==> config.mk <==
export PLATFORM = asap7
export DESIGN_NAME = noc_port_arbiter_flat
export DESIGN_NICKNAME = d
export VERILOG_FILES = /design/src/rtl/noc_pkg.sv /design/src/rtl/noc_port_arbiter_if.sv /design/src/rtl/rr_picker.sv /design/src/rtl/noc_port_arbiter.sv /design/src/flat_wrapper.sv
export SDC_FILE = /design/constraint.sdc
export NUM_CORES = 1
export LEC_CHECK = 0
export ABC_AREA = 1
export BUFFER_PORTS_ARGS = -buffer_cell BUFx2_ASAP7_75t_R
export CAP_MARGIN = 20
export CORE_UTILIZATION = 55
export CORNER = TC
export CTS_BUF_LIST = BUFx8_ASAP7_75t_R BUFx16f_ASAP7_75t_R
export CTS_CLUSTER_SIZE = 16
export DETAILED_ROUTE_END_ITERATION = 10
export PLACE_DENSITY_LB_ADDON = 0.12
export SLEW_MARGIN = 25
export SYNTH_ARGS = -nofsm -noshare
export SYNTH_HDL_FRONTEND = slang
export SYNTH_SLANG_ARGS = --single-unit
==> constraint.sdc <==
# times in ps, capacitances in fF
create_clock -name clk -period 450 [get_ports clk]
set_input_delay 112.5 -clock clk [delete_from_list [all_inputs] [get_ports clk]]
set_output_delay 112.5 -clock clk [all_outputs]
set_load 0.5 [all_outputs]
==> src/rtl/noc_pkg.sv <==
// Shared flit-format constants and arbiter state encoding for the NoC port arbiter.
package noc_pkg;

  localparam int unsigned FLIT_W = 16;

  // Flit type codes carried in the top two bits of every flit
  localparam logic [1:0] FLIT_HEAD   = 2'b00;
  localparam logic [1:0] FLIT_BODY   = 2'b01;
  localparam logic [1:0] FLIT_TAIL   = 2'b10;
  localparam logic [1:0] FLIT_SINGLE = 2'b11;

  // Field positions inside a flit (src/des/data are meaningful on heads only)
  localparam int unsigned TYPE_MSB = 15;
  localparam int unsigned TYPE_LSB = 14;
  localparam int unsigned SRC_MSB  = 13;
  localparam int unsigned SRC_LSB  = 10;
  localparam int unsigned DES_MSB  = 9;
  localparam int unsigned DES_LSB  = 6;
  localparam int unsigned DATA_MSB = 5;
  localparam int unsigned DATA_LSB = 0;

  typedef enum logic {
    ARB_IDLE   = 1'b0,
    ARB_LOCKED = 1'b1
  } arb_state_e;

  function automatic logic [1:0] flit_type(input logic [FLIT_W-1:0] flit);
    return flit[TYPE_MSB:TYPE_LSB];
  endfunction

  // HEAD and SINGLE both open a packet
  function automatic logic is_head(input logic [1:0] ftype);
    return (ftype == FLIT_HEAD) || (ftype == FLIT_SINGLE);
  endfunction

endpackage

==> src/rtl/noc_port_arbiter_if.sv <==
// Requester-side and link-side handshake bundle of the NoC port arbiter.
interface noc_port_arbiter_if #(
  parameter int unsigned NREQ   = 4,
  parameter int unsigned FLIT_W = 16
);

  logic [NREQ-1:0]        req_valid;
  logic [NREQ*FLIT_W-1:0] req_flit;
  logic [NREQ-1:0]        req_ready;
  logic                   out_valid;
  logic [FLIT_W-1:0]      out_flit;
  logic                   out_ready;
  logic [NREQ-1:0]        grant;
  logic                   busy;
  logic                   err;

  // master: flit sources plus downstream sink; slave: the arbiter itself
  modport master (
    output req_valid, req_flit, out_ready,
    input  req_ready, out_valid, out_flit, grant, busy, err
  );

  modport slave (
    input  req_valid, req_flit, out_ready,
    output req_ready, out_valid, out_flit, grant, busy, err
  );

endinterface

==> src/rtl/rr_picker.sv <==
// Combinational round-robin picker: first set request at or after ptr_i, wrapping.
module rr_picker #(
  parameter int unsigned NREQ  = 4,
  parameter int unsigned PTR_W = 2
) (
  input  logic [NREQ-1:0]  req_i,
  input  logic [PTR_W-1:0] ptr_i,
  output logic [NREQ-1:0]  grant_o,
  output logic             found_o
);

  // Walk the requesters starting at the pointer and keep the first hit
  always_comb begin
    logic [PTR_W-1:0] idx;
    grant_o = '0;
    found_o = 1'b0;
    idx     = '0;
    for (int unsigned k = 0; k < NREQ; k++) begin
      idx = PTR_W'((32'(ptr_i) + k) % NREQ);
      if (!found_o && req_i[idx]) begin
        grant_o[idx] = 1'b1;
        found_o      = 1'b1;
      end
    end
  end

endmodule

==> src/rtl/noc_port_arbiter.sv <==
// Wormhole round-robin arbiter: one registered 16-bit output link shared by NREQ sources.
// A packet owns the link from its HEAD until its TAIL (or a leading SINGLE) is accepted.
// Optional build macro ARB_TIMEOUT_EN adds an idle-owner timeout that drops the lock.
module noc_port_arbiter #(
  parameter int unsigned NREQ    = 4,
  parameter int unsigned FLIT_W  = 16,
  parameter int unsigned TIMEOUT = 15
) (
  input logic                clk,
  input logic                rst,
  noc_port_arbiter_if.slave  bus_io
);

  import noc_pkg::*;

  localparam int unsigned PtrW = (NREQ > 1) ? $clog2(NREQ) : 1;

  arb_state_e        state_q, state_d;
  logic [PtrW-1:0]   owner_q, owner_d;
  logic [PtrW-1:0]   rr_ptr_q, rr_ptr_d;
  logic              first_q, first_d;
  logic              out_valid_q, out_valid_d;
  logic [FLIT_W-1:0] out_flit_q, out_flit_d;
  logic              err_q, err_d;
  logic [NREQ-1:0]   orphan_q, orphan_d;

  logic [NREQ-1:0]   eligible;
  logic [NREQ-1:0]   win_onehot;
  logic              win_found;
  logic [PtrW-1:0]   win_idx;
  logic [FLIT_W-1:0] own_flit;
  logic [1:0]        own_type;
  logic              space;
  logic              accept;
  logic              rel_lock;
  logic [PtrW-1:0]   next_ptr;
  logic [NREQ-1:0]   req_ready;
  logic [NREQ-1:0]   grant;

`ifdef ARB_TIMEOUT_EN
  localparam logic [3:0] TmoLast = 4'(TIMEOUT - 1);
  logic [3:0] tmo_cnt_q, tmo_cnt_d;
`else
  logic unused_timeout;
  assign unused_timeout = ^TIMEOUT;
`endif

  assign space    = !out_valid_q || bus_io.out_ready;
  assign own_flit = bus_io.req_flit[owner_q*FLIT_W +: FLIT_W];
  assign own_type = flit_type(own_flit);
  assign next_ptr = (owner_q == PtrW'(NREQ - 1)) ? '0 : owner_q + 1'b1;

  // Classify each requester's flit: packet openers compete, strays in IDLE are orphans
  always_comb begin
    eligible = '0;
    orphan_d = '0;
    for (int i = 0; i < NREQ; i++) begin
      eligible[i] = bus_io.req_valid[i] && is_head(flit_type(bus_io.req_flit[i*FLIT_W +: FLIT_W]));
      orphan_d[i] = (state_q == ARB_IDLE) && bus_io.req_valid[i] && !eligible[i];
    end
  end

  rr_picker #(
    .NREQ  (NREQ),
    .PTR_W (PtrW)
  ) u_picker (
    .req_i   (eligible),
    .ptr_i   (rr_ptr_q),
    .grant_o (win_onehot),
    .found_o (win_found)
  );

  // One-hot winner to index
  always_comb begin
    win_idx = '0;
    for (int i = 0; i < NREQ; i++) begin
      if (win_onehot[i]) win_idx = PtrW'(i);
    end
  end

  // Next-state, output-stage and error logic
  always_comb begin
    state_d     = state_q;
    owner_d     = owner_q;
    rr_ptr_d    = rr_ptr_q;
    first_d     = first_q;
    out_valid_d = out_valid_q && !bus_io.out_ready;
    out_flit_d  = out_flit_q;
    // err only on the first cycle a stray flit shows up
    err_d       = |(orphan_d & ~orphan_q);
    req_ready   = '0;
    accept      = 1'b0;
    rel_lock    = 1'b0;
`ifdef ARB_TIMEOUT_EN
    tmo_cnt_d   = tmo_cnt_q;
`endif
    unique case (state_q)
      ARB_IDLE: begin
`ifdef ARB_TIMEOUT_EN
        tmo_cnt_d = '0;
`endif
        // Arbitration cycle: grant only, nothing is accepted yet
        if (win_found) begin
          state_d = ARB_LOCKED;
          owner_d = win_idx;
          first_d = 1'b1;
        end
      end
      ARB_LOCKED: begin
        req_ready[owner_q] = space;
        accept             = bus_io.req_valid[owner_q] && space;
        if (accept) begin
          out_flit_d  = own_flit;
          out_valid_d = 1'b1;
          first_d     = 1'b0;
          if ((own_type == FLIT_TAIL) || ((own_type == FLIT_SINGLE) && first_q)) begin
            rel_lock = 1'b1;
          end else if (is_head(own_type) && !first_q) begin
            // Opener inside a packet: forward it but flag the protocol breach
            err_d = 1'b1;
          end
        end
`ifdef ARB_TIMEOUT_EN
        if (accept) begin
          tmo_cnt_d = '0;
        end else if (!bus_io.req_valid[owner_q]) begin
          if (tmo_cnt_q == TmoLast) begin
            rel_lock  = 1'b1;
            err_d     = 1'b1;
            tmo_cnt_d = '0;
          end else begin
            tmo_cnt_d = tmo_cnt_q + 4'd1;
          end
        end
`endif
        if (rel_lock) begin
          state_d  = ARB_IDLE;
          rr_ptr_d = next_ptr;
        end
      end
      default: state_d = ARB_IDLE;
    endcase
  end

  // Current owner as one-hot; empty when idle
  always_comb begin
    grant = '0;
    if (state_q == ARB_LOCKED) grant[owner_q] = 1'b1;
  end

  // State and output registers
  always_ff @(posedge clk or posedge rst) begin
    if (rst) begin
      state_q     <= ARB_IDLE;
      owner_q     <= '0;
      rr_ptr_q    <= '0;
      first_q     <= 1'b0;
      out_valid_q <= 1'b0;
      out_flit_q  <= '0;
      err_q       <= 1'b0;
      orphan_q    <= '0;
    end else begin
      state_q     <= state_d;
      owner_q     <= owner_d;
      rr_ptr_q    <= rr_ptr_d;
      first_q     <= first_d;
      out_valid_q <= out_valid_d;
      out_flit_q  <= out_flit_d;
      err_q       <= err_d;
      orphan_q    <= orphan_d;
    end
  end

`ifdef ARB_TIMEOUT_EN
  // Idle-owner counter
  always_ff @(posedge clk or posedge rst) begin
    if (rst) tmo_cnt_q <= '0;
    else     tmo_cnt_q <= tmo_cnt_d;
  end
`endif

  assign bus_io.req_ready = req_ready;
  assign bus_io.out_valid = out_valid_q;
  assign bus_io.out_flit  = out_flit_q;
  assign bus_io.grant     = grant;
  assign bus_io.busy      = (state_q == ARB_LOCKED);
  assign bus_io.err       = err_q;

endmodule

==> src/flat_wrapper.sv <==
// flat-port wrapper written by rule: the top's interface ports become plain ports
module noc_port_arbiter_flat import noc_pkg::*;
#(
  parameter int unsigned NREQ    = 4,
  parameter int unsigned FLIT_W  = 16,
  parameter int unsigned TIMEOUT = 15
)
  (clk, rst, bus_io_req_valid, bus_io_req_flit, bus_io_out_ready, bus_io_req_ready, bus_io_out_valid, bus_io_out_flit, bus_io_grant, bus_io_busy, bus_io_err);
  noc_port_arbiter_if #(.NREQ(NREQ), .FLIT_W(FLIT_W)) bus_io_i ();
  input logic clk;
  input logic rst;
  input wire logic [$bits(bus_io_i.req_valid)-1:0] bus_io_req_valid;
  input wire logic [$bits(bus_io_i.req_flit)-1:0] bus_io_req_flit;
  input wire logic [$bits(bus_io_i.out_ready)-1:0] bus_io_out_ready;
  output wire logic [$bits(bus_io_i.req_ready)-1:0] bus_io_req_ready;
  output wire logic [$bits(bus_io_i.out_valid)-1:0] bus_io_out_valid;
  output wire logic [$bits(bus_io_i.out_flit)-1:0] bus_io_out_flit;
  output wire logic [$bits(bus_io_i.grant)-1:0] bus_io_grant;
  output wire logic [$bits(bus_io_i.busy)-1:0] bus_io_busy;
  output wire logic [$bits(bus_io_i.err)-1:0] bus_io_err;
  assign bus_io_i.req_valid = bus_io_req_valid;
  assign bus_io_i.req_flit = bus_io_req_flit;
  assign bus_io_i.out_ready = bus_io_out_ready;
  assign bus_io_req_ready = bus_io_i.req_ready;
  assign bus_io_out_valid = bus_io_i.out_valid;
  assign bus_io_out_flit = bus_io_i.out_flit;
  assign bus_io_grant = bus_io_i.grant;
  assign bus_io_busy = bus_io_i.busy;
  assign bus_io_err = bus_io_i.err;
  noc_port_arbiter #(.NREQ(NREQ), .FLIT_W(FLIT_W), .TIMEOUT(TIMEOUT)) u_core (.clk(clk), .rst(rst), .bus_io(bus_io_i));
endmodule
== Word-level counts from Yosys, hierarchy flattened ==
Index checks and enable logic that the tools add are counted.
Word-level totals
  register bits: 28
  output and inout bits: 27
Operators by class
  $add $sub $neg: 4
  multiplexer cells: 49
  magnitude comparators: 10
  eq/ne operators: 9
  shifts and indexed selects: 1
  reductions and logical operators: 51
  bitwise operators: 7
Operators by type and width (number)
  $shiftx A64 B7 Y16: 1
  $mux W1: 28
  $logic_and A1 B1 Y1: 24
  $mux W4: 6
  $lt A2 B3 Y1 const B: 5
  $eq A2 B2 Y1 const B: 7
  $or A4 B4 Y4: 3
  $bmux W1 S2: 5
  $demux W1 S2: 5
  $ge A2 B1 Y1 const B: 5
  $logic_not A1 Y1: 10
  $logic_not A2 Y1: 5
  $and A4 B4 Y4: 2
  $reduce_and A2 Y1: 4
  $logic_or A1 B1 Y1: 7
  $mux W2: 3
  $add A2 B1 Y2 const B: 2
  $add A2 B2 Y2 const B: 2
  $ne A2 B2 Y1 const B: 2
  $not A4 Y4: 1
  $pmux W1 S2: 2
  $reduce_or A4 Y1: 1
  $not A1 Y1: 1

== Logic depth before layout (Yosys ltp) ==
Gate-level depths: netlist of the first run.
  depth in word-level cells: 18
  depth in mapped cells: 11
  depth with buffers taken out: 10

== By module ==
From an unflattened synthesis of the first run, not the netlist that was laid out.
Unflattened totals
  cells, all modules: 321
  area total of the unflattened synthesis: 38.287 um^2
Modules (own cells, without submodules)
  noc_port_arbiter: cells each 263, area each 31.478 um^2, times used 1
  rr_picker: cells each 58, area each 6.809 um^2, times used 1

== Least setup slack after synthesis of the first run ==
Ideal clock, no wire load.
  kind: input port to flip-flop
  start: input bus_io_req_flit[31]
  end: register u_core.owner_q[0]
  slack: 128.4 ps
  path buffers: 0
  stages on the path: 8
  data arrival time: 297.8 ps
  required time: 426.2 ps
  cell sequence: XNOR2x2 AOI21x1 OAI21x1 NAND2x1 NAND3x2 OAI21x1 NOR3x1 AOI21x1
Between the ends
  cells in the longest elaborated chain, start to end: 18
  elaborated cells on any way between the ends: 33
  those cells by class: 1 x eq/ne; 19 x mux; 3 x bitwise; 10 x reduce/logical
Ends and longest elaborated chain
  start: declaration: line flat_wrapper.sv:13  | input wire logic [$bits(bus_io_i.req_flit)-1:0] bus_io_req_flit;
  $eq A2 B2 Y1 / $logic_not A2 Y1 (equally long branches): line noc_pkg.sv:33  | return (ftype == FLIT_HEAD) || (ftype == FLIT_SINGLE);
  $logic_or A1 B1 Y1 (*): line noc_pkg.sv:33
  $logic_and A1 B1 Y1 (*): line noc_port_arbiter.sv:58  | eligible[i] = bus_io.req_valid[i] && is_head(flit_type(bus_io.req_flit[i*FLIT_W +: FLIT_W]));
  $bmux W1 S2: line rr_picker.sv:20  | if (!found_o && req_i[idx]) begin
  $mux W1 (not written as such): line rr_picker.sv:20
  $mux W1: line rr_picker.sv:20
  $logic_not A1 Y1: line rr_picker.sv:20
  $logic_and A1 B1 Y1: line rr_picker.sv:20
  $mux W1: line rr_picker.sv:20
  $logic_not A1 Y1: line rr_picker.sv:20
  $logic_and A1 B1 Y1: line rr_picker.sv:20
  $mux W1: line rr_picker.sv:20
  $logic_not A1 Y1: line rr_picker.sv:20
  $logic_and A1 B1 Y1: line rr_picker.sv:20
  $mux W4: line rr_picker.sv:20
  $mux W1: line noc_port_arbiter.sv:77  | if (win_onehot[i]) win_idx = PtrW'(i);
  $mux W2 (2 in a row): line noc_port_arbiter.sv:77
  end signal: assignment: line noc_port_arbiter.sv:164  | owner_q <= owner_d;
  end: declaration: line noc_port_arbiter.sv:19  | logic [PtrW-1:0] owner_q, owner_d;
Mark *: on every way between the ends. The rest lies on a longest branch, timed or not. The select of a mux whose other input is x is not followed.
A chain may end at the register's enable or synchronous reset.

== Worst setup path in the final report of the first run ==
  start: register u_core.owner_q[1]
  end: output bus_io_req_ready[3]
Between the ends
  cells in the longest elaborated chain, start to end: 6
  elaborated cells on any way between the ends: 7
  those cells by class: 2 x order compare; 3 x mux; 1 x bitwise; 1 x reduce/logical
Ends and longest elaborated chain
  $lt A2 B3 Y1 (not written as such) / $ge A2 B1 Y1 (equally long branches): line noc_port_arbiter.sv:110  | req_ready[owner_q] = space;
  $logic_and A1 B1 Y1 (not written as such): line noc_port_arbiter.sv:110
  $mux W1 (not written as such): line noc_port_arbiter.sv:110
  $demux W1 S2 (*): line noc_port_arbiter.sv:110
  $and A4 B4 Y4 (no source line) (*)
  $mux W4 (*): line noc_port_arbiter.sv:97  | unique case (state_q)
  end: declaration: line flat_wrapper.sv:15  | output wire logic [$bits(bus_io_i.req_ready)-1:0] bus_io_req_ready;
Mark *: on every way between the ends. The rest lies on a longest branch, timed or not.

==> insert_results.sql, run 1 <==
INSERT INTO impl_metrics (metric_group, metric, value, unit) VALUES
('sta', 'timing_max_transition_violations_final', '0', ''),
('setup_path', 'cp.arrival', '278', 'ps'),
('floorplan', 'floorplan.rows', '28', ''),
('floorplan', 'initial_utilization', '57.54', '%'),
('flow_run', 'max_cap_viol_count', '0', ''),
('clock_network', 'clock_transition_at_path_regs', '18', 'ps'),
('cells_and_area', 'n_antenna_cell', '0', ''),
('placement', 'placement.setup.worst_slack', '90.65', 'ps'),
('sta', 'timing.final.crit_period', '390.1', 'ps'),
('power', 'powerDensity', '13680', 'nW/um2'),
('clock_network', 'cts_inserted_buffers', '3', ''),
('logic_synthesis', 'netlist_top_cells_area', 'DFFASRHQNx1, OAI21x1, AO221x1, NOR2x1, AO22x1', ''),
('logic_synthesis', 'ys_seq_area_share', '31.16', '%'),
('logic_synthesis', 'yosys.cell_types.count', '37', ''),
('global_routing', 'grt_start_max_net_pins', '22', ''),
('power', 'power_leakage', '28.50', 'nW'),
('clock_network', 'insertion_delay_of_the_later_clocked_pin_in_the_worst_skew_pair', '46', 'ps'),
('clock_network', 'clock_tree.buffer_depth', '2', ''),
('cells_and_area', 'fin_nets', '447', ''),
('routing', 'drt-vias-per-instance', '6.560', ''),
('logic_synthesis', 'yosys.area.top_type_share', '31.16', '%'),
('sta', 'setup_repair_after_global_routing_missed_its_margin', 'false', ''),
('logic_synthesis', 'yosysWarnings', '1', ''),
('routing', 'drt-pass1-iter-count', '4', ''),
('status', 'run_status', 'finished, final reports clean', ''),
('floorplan', 'chipWidth', '9.869', 'um'),
('sta', 'fmax', '2564', 'MHz'),
('clock_network', 'clock_sink_count', '28', ''),
('sta', 'timing.max_slew.rel_slack', '71.32', '%'),
('routing', 'm4_wirelength', '81', 'um'),
('setup_path', 'crit_type', 'reg -> out', ''),
('setup_path', 'critPathRequiredTime', '338', 'ps'),
('cells_and_area', 'areaGrowthSynthToFinish', '28.42', '%'),
('power', 'total_power', '0.0005984', 'W'),
('cells_and_area', 'final_core_utilization', '73.89', '%'),
('placement', 'port_buffers', '97', ''),
('floorplan', 'top_level_ports', '98', ''),
('setup_path', 'critical_path_launch_point_type', 'flop', ''),
('routing', 'routed_wl', '776', 'um'),
('global_routing', 'gr_layer_usage_m4', '3.390', '%'),
('routing', 'initialDrtViolationCount', '63', ''),
('floorplan', 'placeableCoreArea', '59.19', 'um2'),
('clock_network', 'hold_buffers', '0', ''),
('sta', 'report.final.setup_viol', '0', ''),
('floorplan', 'fp.dieH', '9.869', 'um'),
('setup_path', 'worst-path-max-fanout', '15', ''),
('logic_synthesis', 'synth_top_cell_by_area', 'DFFASRHQNx1', ''),
('sta', 'post-route-period-util', '86.69', '%'),
('routing', 'number_of_vias_after_detailed_routing', '2821', ''),
('clock_network', 'cts.repair_timing.setup_buffer_count', '0', ''),
('logic_synthesis', 'synth.cell_area', '34.06', 'um2'),
('clock_network', 'cts_tree', 'built', ''),
('routing', 'wl_m2', '284', 'um'),
('min_path', 'hold_path_class', 'reg -> reg', ''),
('floorplan', 'dieArea', '97.40', 'um2'),
('global_routing', 'grt_util_all_layers', '9.860', '%'),
('power', 'vdd_drop_max', '0.004160', 'V'),
('clock_network', 'cts_resized', '0', ''),
('logic_synthesis', 'synth_area_per_cell', '0.1341', 'um2'),
('sta', 'setup_ws', '59.91', 'ps'),
('sta', 'finalHoldWorstSlack', '65.43', 'ps'),
('logic_synthesis', 'syn-instance-count', '254', ''),
('routing', 'drt.antenna.violating_nets', '0', ''),
('logic_synthesis', 'ys_ff_latch', '28', ''),
('global_routing', 'grt_first_pass_wirelength', '1250', 'um'),
('global_routing', 'globalRoute.busiestLayer', 'M2', ''),
('sta', 'worst_pin_slew', '91.77', 'ps'),
('global_routing', 'grt_overflow_total', '0', ''),
('routing', 'mean_routed_wirelength_per_cell', '1.805', 'um'),
('global_routing', 'grt.m2_usage', '21.88', '%'),
('sta', 'fin_tns_setup', '0', 'ps'),
('cells_and_area', 'post_route_cells_drive_above_1_share', '38.24', '%'),
('clock_network', 'clock_tree.root_cell', 'BUFx8', ''),
('global_routing', 'm3_track_usage_gr', '17.94', '%'),
('cells_and_area', 'filler_cell_count', '324', ''),
('global_routing', 'via_count_of_the_first_global_routing_pass', '2720', ''),
('routing', 'drcViolationCount', '0', ''),
('placement', 'half_perimeter_wire_length_after_placement', '641.8', 'um'),
('routing', 'm3_wirelength', '336', 'um'),
('clock_network', 'htreeDepth', '1', ''),
('setup_path', 'setup.worst_path.end_class', 'output pin', ''),
('sta', 'fin_hold_viols', '0', ''),
('placement', 'gpl.final_weighted_congestion', '0.5753', ''),
('sta', 'fin_worst_skew', '1.732', 'ps');
## routing by layer
metal | vias up | part of all wire (%)
M5 | 0 | 9.3
M7 | - | 0
M3 | 204 | 43
M2 | 1460 | 37
M4 | 63 | 10
M6 | 0 | 0
M1 | 1094 | -
## where the power goes
| part | internal [W] | switching, W | total (W) | leakage [nW] |
|---|---|---|---|---|
| logic | 0.000182 | 0.000228 | 0.000409 | 23.1 |
| registers | 0.000112 | 0.0000322 | 0.000145 | 4.66 |
| clock network | 0.0000229 | 0.0000215 | 0.0000444 | 0.716 |
| total | 0.000317 | 0.000281 | 0.000598 | 28.5 |
## synthesized netlist by cell type, drive strengths merged
cell type / instances
AND3: 7
AO22: 17
AO221: 16
NOR3: 4
INV: 37
AND4: 2
OAI21: 23
DFFASRHQN: 28
BUF: 13
AOI22: 1
AND2: 7
NAND3: 3
OA21: 4
AOI21: 16
NOR2: 31
OR3: 1
OAI22: 1
XOR2: 4
NAND2: 11
OR2: 1
TIEHI: 1
AO21: 21
XNOR2: 4
AOI221: 1
## kinds of logic (layout without fill, tap and decap cells)
logic type      Yosys count  count (layout)  share of synthesized area (%)
simple gates             67              67                          20.59
buf+inv                  50             143                          9.418
other cells               1              28                         0.1284
xor+xnor                  8               8                          3.767
flops                    28              28                          31.16
compound gates          100             100                          34.93
## layout by cell type (no fill, tap or decap), types with 3 or more instances in the layout
| cell | Yosys | layout |
|---|---|---|
| AND2x2 | 5 | 5 |
| AND3x1 | 7 | 7 |
| AO21x1 | 18 | 18 |
| AO21x2 | 3 | 3 |
| AO221x1 | 16 | 16 |
| AO22x1 | 17 | 17 |
| AOI21x1 | 16 | 16 |
| BUFx2 | 6 | 97 |
| BUFx3 | 2 | 3 |
| BUFx6f | 3 | 3 |
| BUFx8 | 0 | 3 |
| DFFASRHQNx1 | 28 | 28 |
| INVx1 | 31 | 31 |
| INVx3 | 3 | 3 |
| NAND2x1 | 10 | 10 |
| NOR2x1 | 26 | 26 |
| NOR2x2 | 5 | 5 |
| NOR3x1 | 4 | 4 |
| OA21x2 | 4 | 4 |
| OAI21x1 | 23 | 23 |
| TIEHIx1 | 1 | 28 |
| XNOR2x2 | 4 | 4 |
| XOR2x2 | 4 | 4 |
## worst max-delay path, stage by stage, from the launching register on
cell	delay [ps]
DFFASRHQNx1	87
NOR2x1	38
BUFx3	37
AND2x2	28
OA21x2	17
BUFx2	18
## cell type report
type | count | area, um2 | area share, %
multi-input combinational | 175 | 20.19 | 46.17
timing repair buffer | 103 | 7.771 | 17.77
tap | 56 | 1.633 | 3.733
inverter | 37 | 1.779 | 4.067
sequential | 28 | 10.61 | 24.27
tie | 28 | 1.225 | 2.800
clock buffer | 3 | 0.5249 | 1.200
## flip-flops by register name, summed over array words and instances (netlist names)
signal,flops
u_core.rr_ptr_q,2
u_core.bus_io.out_valid,1
u_core.owner_q,2
u_core.first_q,1
u_core.bus_io.out_flit,16
u_core.orphan_q,4
u_core.bus_io.err,1
u_core.bus_io.busy,1
## through the flow
| stage | instances | instance area [um2] |
|---|---|---|
| 4_1_cts | 430 | 43.74 |
| 3_3_place_gp | 425 | 42.92 |
| 3_5_place_dp | 427 | 43.22 |
| 6_report | 430 | 43.74 |
| 5_1_grt | 430 | 43.74 |
| 2_1_floorplan | 281 | 35.24 |
## path summary, 6_finish.rpt
check	end	cells after the start	start	slack, ps
setup / recovery	bus_io_req_ready[3]	5	u_core.owner_q[1]$_DFFE_PP0P_	60
hold / removal	u_core.first_q$_DFFE_PP0P_	1	u_core.first_q$_DFFE_PP0P_	65
setup reg to reg	u_core.bus_io.busy$_DFF_PP0_	9	u_core.owner_q[1]$_DFFE_PP0P_	109
hold reg to reg	u_core.first_q$_DFFE_PP0P_	1	u_core.first_q$_DFFE_PP0P_	65
max in group asynchronous	u_core.bus_io.busy$_DFF_PP0_	4	rst	295
min in group asynchronous	u_core.bus_io.out_flit[14]$_DFFE_PP0P_	2	rst	71
(Power assumes the default switching activity.)
==> inputs of run 2 (changes only) <==
- RECOVER_POWER: not set -> 50
==> run 2 against run 1 <==
Effect of this change:
- power is essentially flat
- largest cell class unchanged
- clock skew is essentially flat
- clock power about the same
- register-to-register slack about the same
- wire length unchanged
- largest power group unchanged
- cell count did not move
- die area unchanged
- critical path type unchanged
- utilization decreased by 0.25 points
- setup slack about the same
==> insert_results.sql, run 2 (synthesized netlist as in run 1, its figures left out) <==
INSERT INTO impl_metrics (metric_group, metric, value, unit) VALUES
('routing', 'drt.antenna.violating_nets', '0', ''),
('floorplan', 'floorplan.rows', '28', ''),
('clock_network', 'cts_tree', 'built', ''),
('routing', 'wl_m2', '284', 'um'),
('clock_network', 'clock_transition_at_path_regs', '18', 'ps'),
('sta', 'post-route-period-util', '86.69', '%'),
('clock_network', 'clock_tree.buffer_depth', '2', ''),
('floorplan', 'dieArea', '97.40', 'um2'),
('placement', 'port_buffers', '97', ''),
('placement', 'gpl.final_weighted_congestion', '0.5753', ''),
('routing', 'm4_wirelength', '81', 'um'),
('routing', 'number_of_vias_after_detailed_routing', '2818', ''),
('floorplan', 'placeableCoreArea', '59.19', 'um2'),
('min_path', 'min_from', 'u_core.first_q$_DFFE_PP0P_', ''),
('floorplan', 'initial_utilization', '57.54', '%'),
('global_routing', 'grt_first_pass_wirelength', '1250', 'um'),
('global_routing', 'globalRoute.busiestLayer', 'M2', ''),
('cells_and_area', 'layout.cells.most_common_list', 'BUFx2, INVx1, DFFASRHQNx1, TIEHIx1, NOR2x1', ''),
('global_routing', 'grt_util_all_layers', '9.860', '%'),
('sta', 'timing_max_transition_violations_final', '0', ''),
('cells_and_area', 'fin_nets', '447', ''),
('clock_network', 'hold_buffers', '0', ''),
('routing', 'mean_routed_wirelength_per_cell', '1.805', 'um'),
('sta', 'timing.final.crit_period', '390.1', 'ps'),
('sta', 'setup_repair_after_global_routing_missed_its_margin', 'false', ''),
('placement', 'placed_cells_incl_taps', '427', ''),
('sta', 'fmax', '2563', 'MHz'),
('flow_run', 'max_cap_viol_count', '0', ''),
('placement', 'half_perimeter_wire_length_after_placement', '641.8', 'um'),
('cells_and_area', 'final_common_cell', 'BUFx2', ''),
('routing', 'routed_wl', '776', 'um'),
('setup_path', 'crit_start', 'u_core.owner_q[1]$_DFFE_PP0P_', ''),
('power', 'power_leakage', '28.23', 'nW'),
('sta', 'worst_pin_slew', '91.77', 'ps'),
('global_routing', 'grt.m2_usage', '21.88', '%'),
('cells_and_area', 'post_route_cells_drive_above_1_share', '38.24', '%'),
('clock_network', 'cts_resized', '0', ''),
('clock_network', 'cts_inserted_buffers', '3', ''),
('cells_and_area', 'final_cells', '430', ''),
('global_routing', 'gr_layer_usage_m4', '3.390', '%'),
('setup_path', 'worst_reg2reg_path_startpoint', 'u_core.owner_q[1]$_DFFE_PP0P_', ''),
('sta', 'fin_tns_setup', '0', 'ps'),
('cells_and_area', 'areaGrowthSynthToFinish', '28.00', '%'),
('floorplan', 'top_level_ports', '98', ''),
('clock_network', 'htreeDepth', '1', ''),
('setup_path', 'crit_type', 'reg -> out', ''),
('routing', 'drcViolationCount', '0', ''),
('clock_network', 'clock_tree.root_cell', 'BUFx8', ''),
('clock_network', 'clock_sink_count', '28', ''),
('global_routing', 'grt_start_max_net_pins', '22', ''),
('setup_path', 'cp.arrival', '278', 'ps'),
('routing', 'drt-vias-per-instance', '6.553', ''),
('setup_path', 'critical_path_launch_point_type', 'flop', ''),
('sta', 'fin_worst_skew', '1.740', 'ps'),
('setup_path', 'critPathRequiredTime', '338', 'ps'),
('status', 'run_status', 'finished, final reports clean', ''),
('clock_network', 'insertion_delay_of_the_later_clocked_pin_in_the_worst_skew_pair', '46', 'ps'),
('setup_path', 'worst-path-max-fanout', '15', ''),
('cells_and_area', 'n_antenna_cell', '0', ''),
('setup_path', 'setup.worst_path.end_class', 'output pin', ''),
('routing', 'initialDrtViolationCount', '63', ''),
('routing', 'drt-pass1-iter-count', '4', ''),
('global_routing', 'm3_track_usage_gr', '17.94', '%'),
('sta', 'timing.max_slew.rel_slack', '71.32', '%'),
('sta', 'report.final.setup_viol', '0', ''),
('routing', 'm3_wirelength', '336', 'um'),
('min_path', 'hold_path_class', 'reg -> reg', ''),
('floorplan', 'fp.dieH', '9.869', 'um'),
('cells_and_area', 'filler_cell_count', '326', ''),
('global_routing', 'via_count_of_the_first_global_routing_pass', '2720', ''),
('global_routing', 'grt_overflow_total', '0', ''),
('power', 'vdd_drop_max', '0.004157', 'V'),
('cells_and_area', 'largest_register_ffs', '16', ''),
('power', 'powerDensity', '13720', 'nW/um2'),
('clock_network', 'cts.repair_timing.setup_buffer_count', '0', ''),
('sta', 'fin_hold_viols', '0', ''),
('floorplan', 'chipWidth', '9.869', 'um');
==> run 2: cell types whose count changed in the layout (fill, tap and decap cells not counted) <==
| cell | previous run | this run |
|---|---|---|
| BUFx2 | 97 | 99 |
| BUFx6f | 3 | 1 |
==> run 2: worst max-delay path: stages, from the launching register on <==
cell         delay, ps
DFFASRHQNx1         87
NOR2x1              38
BUFx3               37
AND2x2              28
OA21x2              17
BUFx2               18
==> run 2: final timing paths <==
path | slack (ps) | endpoint | cells past startpoint
max | 60 | bus_io_req_ready[3] | 5
min | 65 | u_core.first_q$_DFFE_PP0P_ | 1
max reg2reg | 109 | u_core.bus_io.busy$_DFF_PP0_ | 9
min reg2reg | 65 | u_core.first_q$_DFFE_PP0P_ | 1
max in group asynchronous | 264 | u_core.first_q$_DFFE_PP0P_ | 4
min in group asynchronous | 69 | u_core.bus_io.out_flit[14]$_DFFE_PP0P_ | 2
==> run 2: cell type report <==
class	count	area [um2]	share of cell area (%)
repair buffers	103	7.625	17.49
multi-input cells	175	20.19	46.32
tie cells	28	1.225	2.809
inverters	37	1.779	4.080
flip-flops and latches	28	10.61	24.35
well taps	56	1.633	3.746
clock buffers	3	0.5249	1.204
==> run 2: metal layers <==
layer | vias to the layer above | share of wire [%]
M5 | 0 | 9.3
M1 | 1094 | -
M7 | - | 0
M2 | 1457 | 37
M3 | 204 | 43
M6 | 0 | 0
M4 | 63 | 10
==> run 2: power breakdown <==
| part | leakage, nW | switching (W) | internal, W | total (W) |
|---|---|---|---|---|
| Clock | 0.716 | 0.0000215 | 0.0000229 | 0.0000444 |
| Combinational | 22.9 | 0.000228 | 0.000181 | 0.000409 |
| Sequential | 4.66 | 0.0000322 | 0.000112 | 0.000145 |
==> run 2: stage by stage <==
stage | util [%] | hold slack, ps | setup slack [ps] | total power (W) | area, um2
after global placement | 72.51 | 65.78 | 95.41 | 0.0005521 | 42.92
after CTS | 73.89 | 65.55 | 63.44 | 0.0006006 | 43.74
final | 73.65 | 65.43 | 59.91 | 0.0005981 | 43.59
after detailed placement | 73.00 | 65.99 | 90.65 | 0.0005565 | 43.22
after global routing | 73.65 | 67.78 | 53.04 | 0.0006238 | 43.59
after floorplan | - | 59.87 | 128.4 | 0.0004874 | 35.24
==> inputs of run 3 (changes only) <==
- CTS_BUF_LIST: BUFx8_ASAP7_75t_R BUFx16f_ASAP7_75t_R -> BUFx4_ASAP7_75t_R BUFx8_ASAP7_75t_R BUFx16f_ASAP7_75t_R
==> run 3 against run 2 <==
Effect of this change:
- clock skew rose by 1.3 ps
- first-iteration DRC count fell by 14%
- critical path type unchanged
- combinational power is essentially flat
- sequential power hardly changed
- clock power down 25%
- non-clock buffer count stayed put
- via count grew 0.64%
- register-to-register slack hardly changed
- count of clock-buffer cells in the layout unchanged
==> insert_results.sql, run 3 (synthesized netlist as in run 1, its figures left out) <==
INSERT INTO impl_metrics (metric_group, metric, value, unit) VALUES
('global_routing', 'grt_overflow_total', '0', ''),
('setup_path', 'worst-path-max-fanout', '15', ''),
('placement', 'placed_cells_incl_taps', '427', ''),
('clock_network', 'insertion_delay_of_the_later_clocked_pin_in_the_worst_skew_pair', '55', 'ps'),
('setup_path', 'critPathRequiredTime', '338', 'ps'),
('routing', 'drt-pass1-iter-count', '4', ''),
('cells_and_area', 'fin_nets', '447', ''),
('routing', 'drcViolationCount', '0', ''),
('cells_and_area', 'final_common_cell', 'BUFx2', ''),
('floorplan', 'top_level_ports', '98', ''),
('sta', 'report.final.setup_viol', '0', ''),
('routing', 'number_of_vias_after_detailed_routing', '2836', ''),
('setup_path', 'cp.arrival', '288', 'ps'),
('sta', 'fin_worst_skew', '3.016', 'ps'),
('setup_path', 'critical_path_launch_point_type', 'flop', ''),
('routing', 'routed_wl', '777', 'um'),
('floorplan', 'fp.dieH', '9.869', 'um'),
('clock_network', 'clock_tree.buffer_depth', '2', ''),
('routing', 'drt-vias-per-instance', '6.595', ''),
('placement', 'port_buffers', '97', ''),
('sta', 'post-route-period-util', '88.94', '%'),
('clock_network', 'htreeDepth', '1', ''),
('cells_and_area', 'largest_register_ffs', '16', ''),
('setup_path', 'setup.worst_path.end_class', 'output pin', ''),
('status', 'run_status', 'finished, final reports clean', ''),
('sta', 'timing.max_slew.rel_slack', '71.40', '%'),
('placement', 'half_perimeter_wire_length_after_placement', '641.8', 'um'),
('clock_network', 'cts_tree', 'built', ''),
('clock_network', 'clock_sink_count', '28', ''),
('routing', 'mean_routed_wirelength_per_cell', '1.807', 'um'),
('cells_and_area', 'ff_latch_area', '10.61', 'um2'),
('flow_run', 'max_cap_viol_count', '0', ''),
('min_path', 'hold_path_class', 'in -> async', ''),
('cells_and_area', 'n_antenna_cell', '0', ''),
('clock_network', 'hold_buffers', '0', ''),
('clock_network', 'cts.repair_timing.setup_buffer_count', '0', ''),
('setup_path', 'crit_type', 'reg -> out', ''),
('floorplan', 'initial_utilization', '57.54', '%'),
('floorplan', 'floorplan.rows', '28', ''),
('global_routing', 'via_count_of_the_first_global_routing_pass', '2719', ''),
('power', 'vdd_drop_max', '0.003919', 'V'),
('cells_and_area', 'filler_cell_count', '326', ''),
('clock_network', 'clock_transition_at_path_regs', '28', 'ps'),
('cells_and_area', 'areaGrowthSynthToFinish', '27.35', '%'),
('global_routing', 'grt_start_max_net_pins', '22', ''),
('sta', 'fmax', '2498', 'MHz'),
('sta', 'fin_hold_viols', '0', ''),
('cells_and_area', 'layout.cells.most_common_list', 'BUFx2, INVx1, DFFASRHQNx1, TIEHIx1, NOR2x1', ''),
('floorplan', 'placeableCoreArea', '59.19', 'um2'),
('sta', 'timing_max_transition_violations_final', '0', ''),
('sta', 'worst_pin_slew', '91.53', 'ps'),
('power', 'power_leakage', '27.87', 'nW'),
('clock_network', 'cts_resized', '0', ''),
('sta', 'setup_repair_after_global_routing_missed_its_margin', 'false', ''),
('sta', 'fin_tns_setup', '0', 'ps'),
('floorplan', 'chipWidth', '9.869', 'um'),
('sta', 'timing.final.crit_period', '400.2', 'ps'),
('cells_and_area', 'final_cells', '430', ''),
('clock_network', 'cts_inserted_buffers', '3', ''),
('routing', 'initialDrtViolationCount', '54', ''),
('clock_network', 'clock_tree.root_cell', 'BUFx4', ''),
('routing', 'drt.antenna.violating_nets', '0', ''),
('power', 'powerDensity', '13510', 'nW/um2'),
('global_routing', 'grt_util_all_layers', '9.860', '%'),
('cells_and_area', 'post_route_cells_drive_above_1_share', '38.24', '%'),
('cells_and_area', 'multi_input_comb_area', '20.19', 'um2'),
('global_routing', 'grt_first_pass_wirelength', '1249', 'um'),
('floorplan', 'dieArea', '97.40', 'um2'),
('placement', 'gpl.final_weighted_congestion', '0.5753', '');
-- run 3: cell count changes in the layout (fill, tap and decap cells not counted) --
| cell | change |
|---|---|
| BUFx4 | +3 |
| BUFx8 | -3 |
-- run 3: worst paths after layout --
check | slack [ps] | end | startpoint | cells after the start
max | 50 | bus_io_req_ready[3] | u_core.owner_q[1]$_DFFE_PP0P_ | 5
min | 60 | u_core.bus_io.out_flit[14]$_DFFE_PP0P_ | rst | 2
max reg2reg | 108 | u_core.bus_io.busy$_DFF_PP0_ | u_core.owner_q[1]$_DFFE_PP0P_ | 9
min reg2reg | 65 | u_core.first_q$_DFFE_PP0P_ | u_core.first_q$_DFFE_PP0P_ | 1
max in group asynchronous | 273 | u_core.first_q$_DFFE_PP0P_ | rst | 4
min in group clk | 65 | u_core.first_q$_DFFE_PP0P_ | u_core.first_q$_DFFE_PP0P_ | 1
-- run 3: cell type report --
cell class | count | share of cell area, %
tie | 28 | 2.824
tap | 56 | 3.765
multi-input combinational | 175 | 46.55
inverter | 37 | 4.101
clock buffer | 3 | 0.7059
sequential | 28 | 24.47
timing repair buffer | 103 | 17.58
-- run 3: metal layers --
layer	vias to the layer above	GRT usage [%]	wire length, um
M7	-	0	0
M6	0	0	0
M4	65	3.266	86
M3	220	17.91	333
M5	0	5.599	74
M2	1457	21.91	282
M1	1094	-	-
-- run 3: critical path, cell delays in order, from the launching register on --
cell,delay (ps)
DFFASRHQNx1,90
NOR2x1,38
BUFx3,37
AND2x2,28
OA21x2,17
BUFx2,18
-- run 3: power breakdown --
group	switching, W	internal (W)
clock network	0.0000208	0.0000123
logic	0.000227	0.000181
registers	0.0000321	0.000112
total	0.000280	0.000306
-- run 3: per-stage QoR --
step	power (W)	util, %	hold WS (ps)	area, um2	setup WS [ps]
after floorplan	0.0004874	-	59.87	35.24	128.4
after global placement	0.0005521	72.51	65.78	42.92	95.41
after detailed placement	0.0005565	73.00	65.99	43.22	90.65
after CTS	0.0005889	73.52	62.79	43.52	52.14
after global routing	0.0006121	73.28	60.68	43.38	41.26
final	0.0005860	73.28	59.78	43.38	49.75
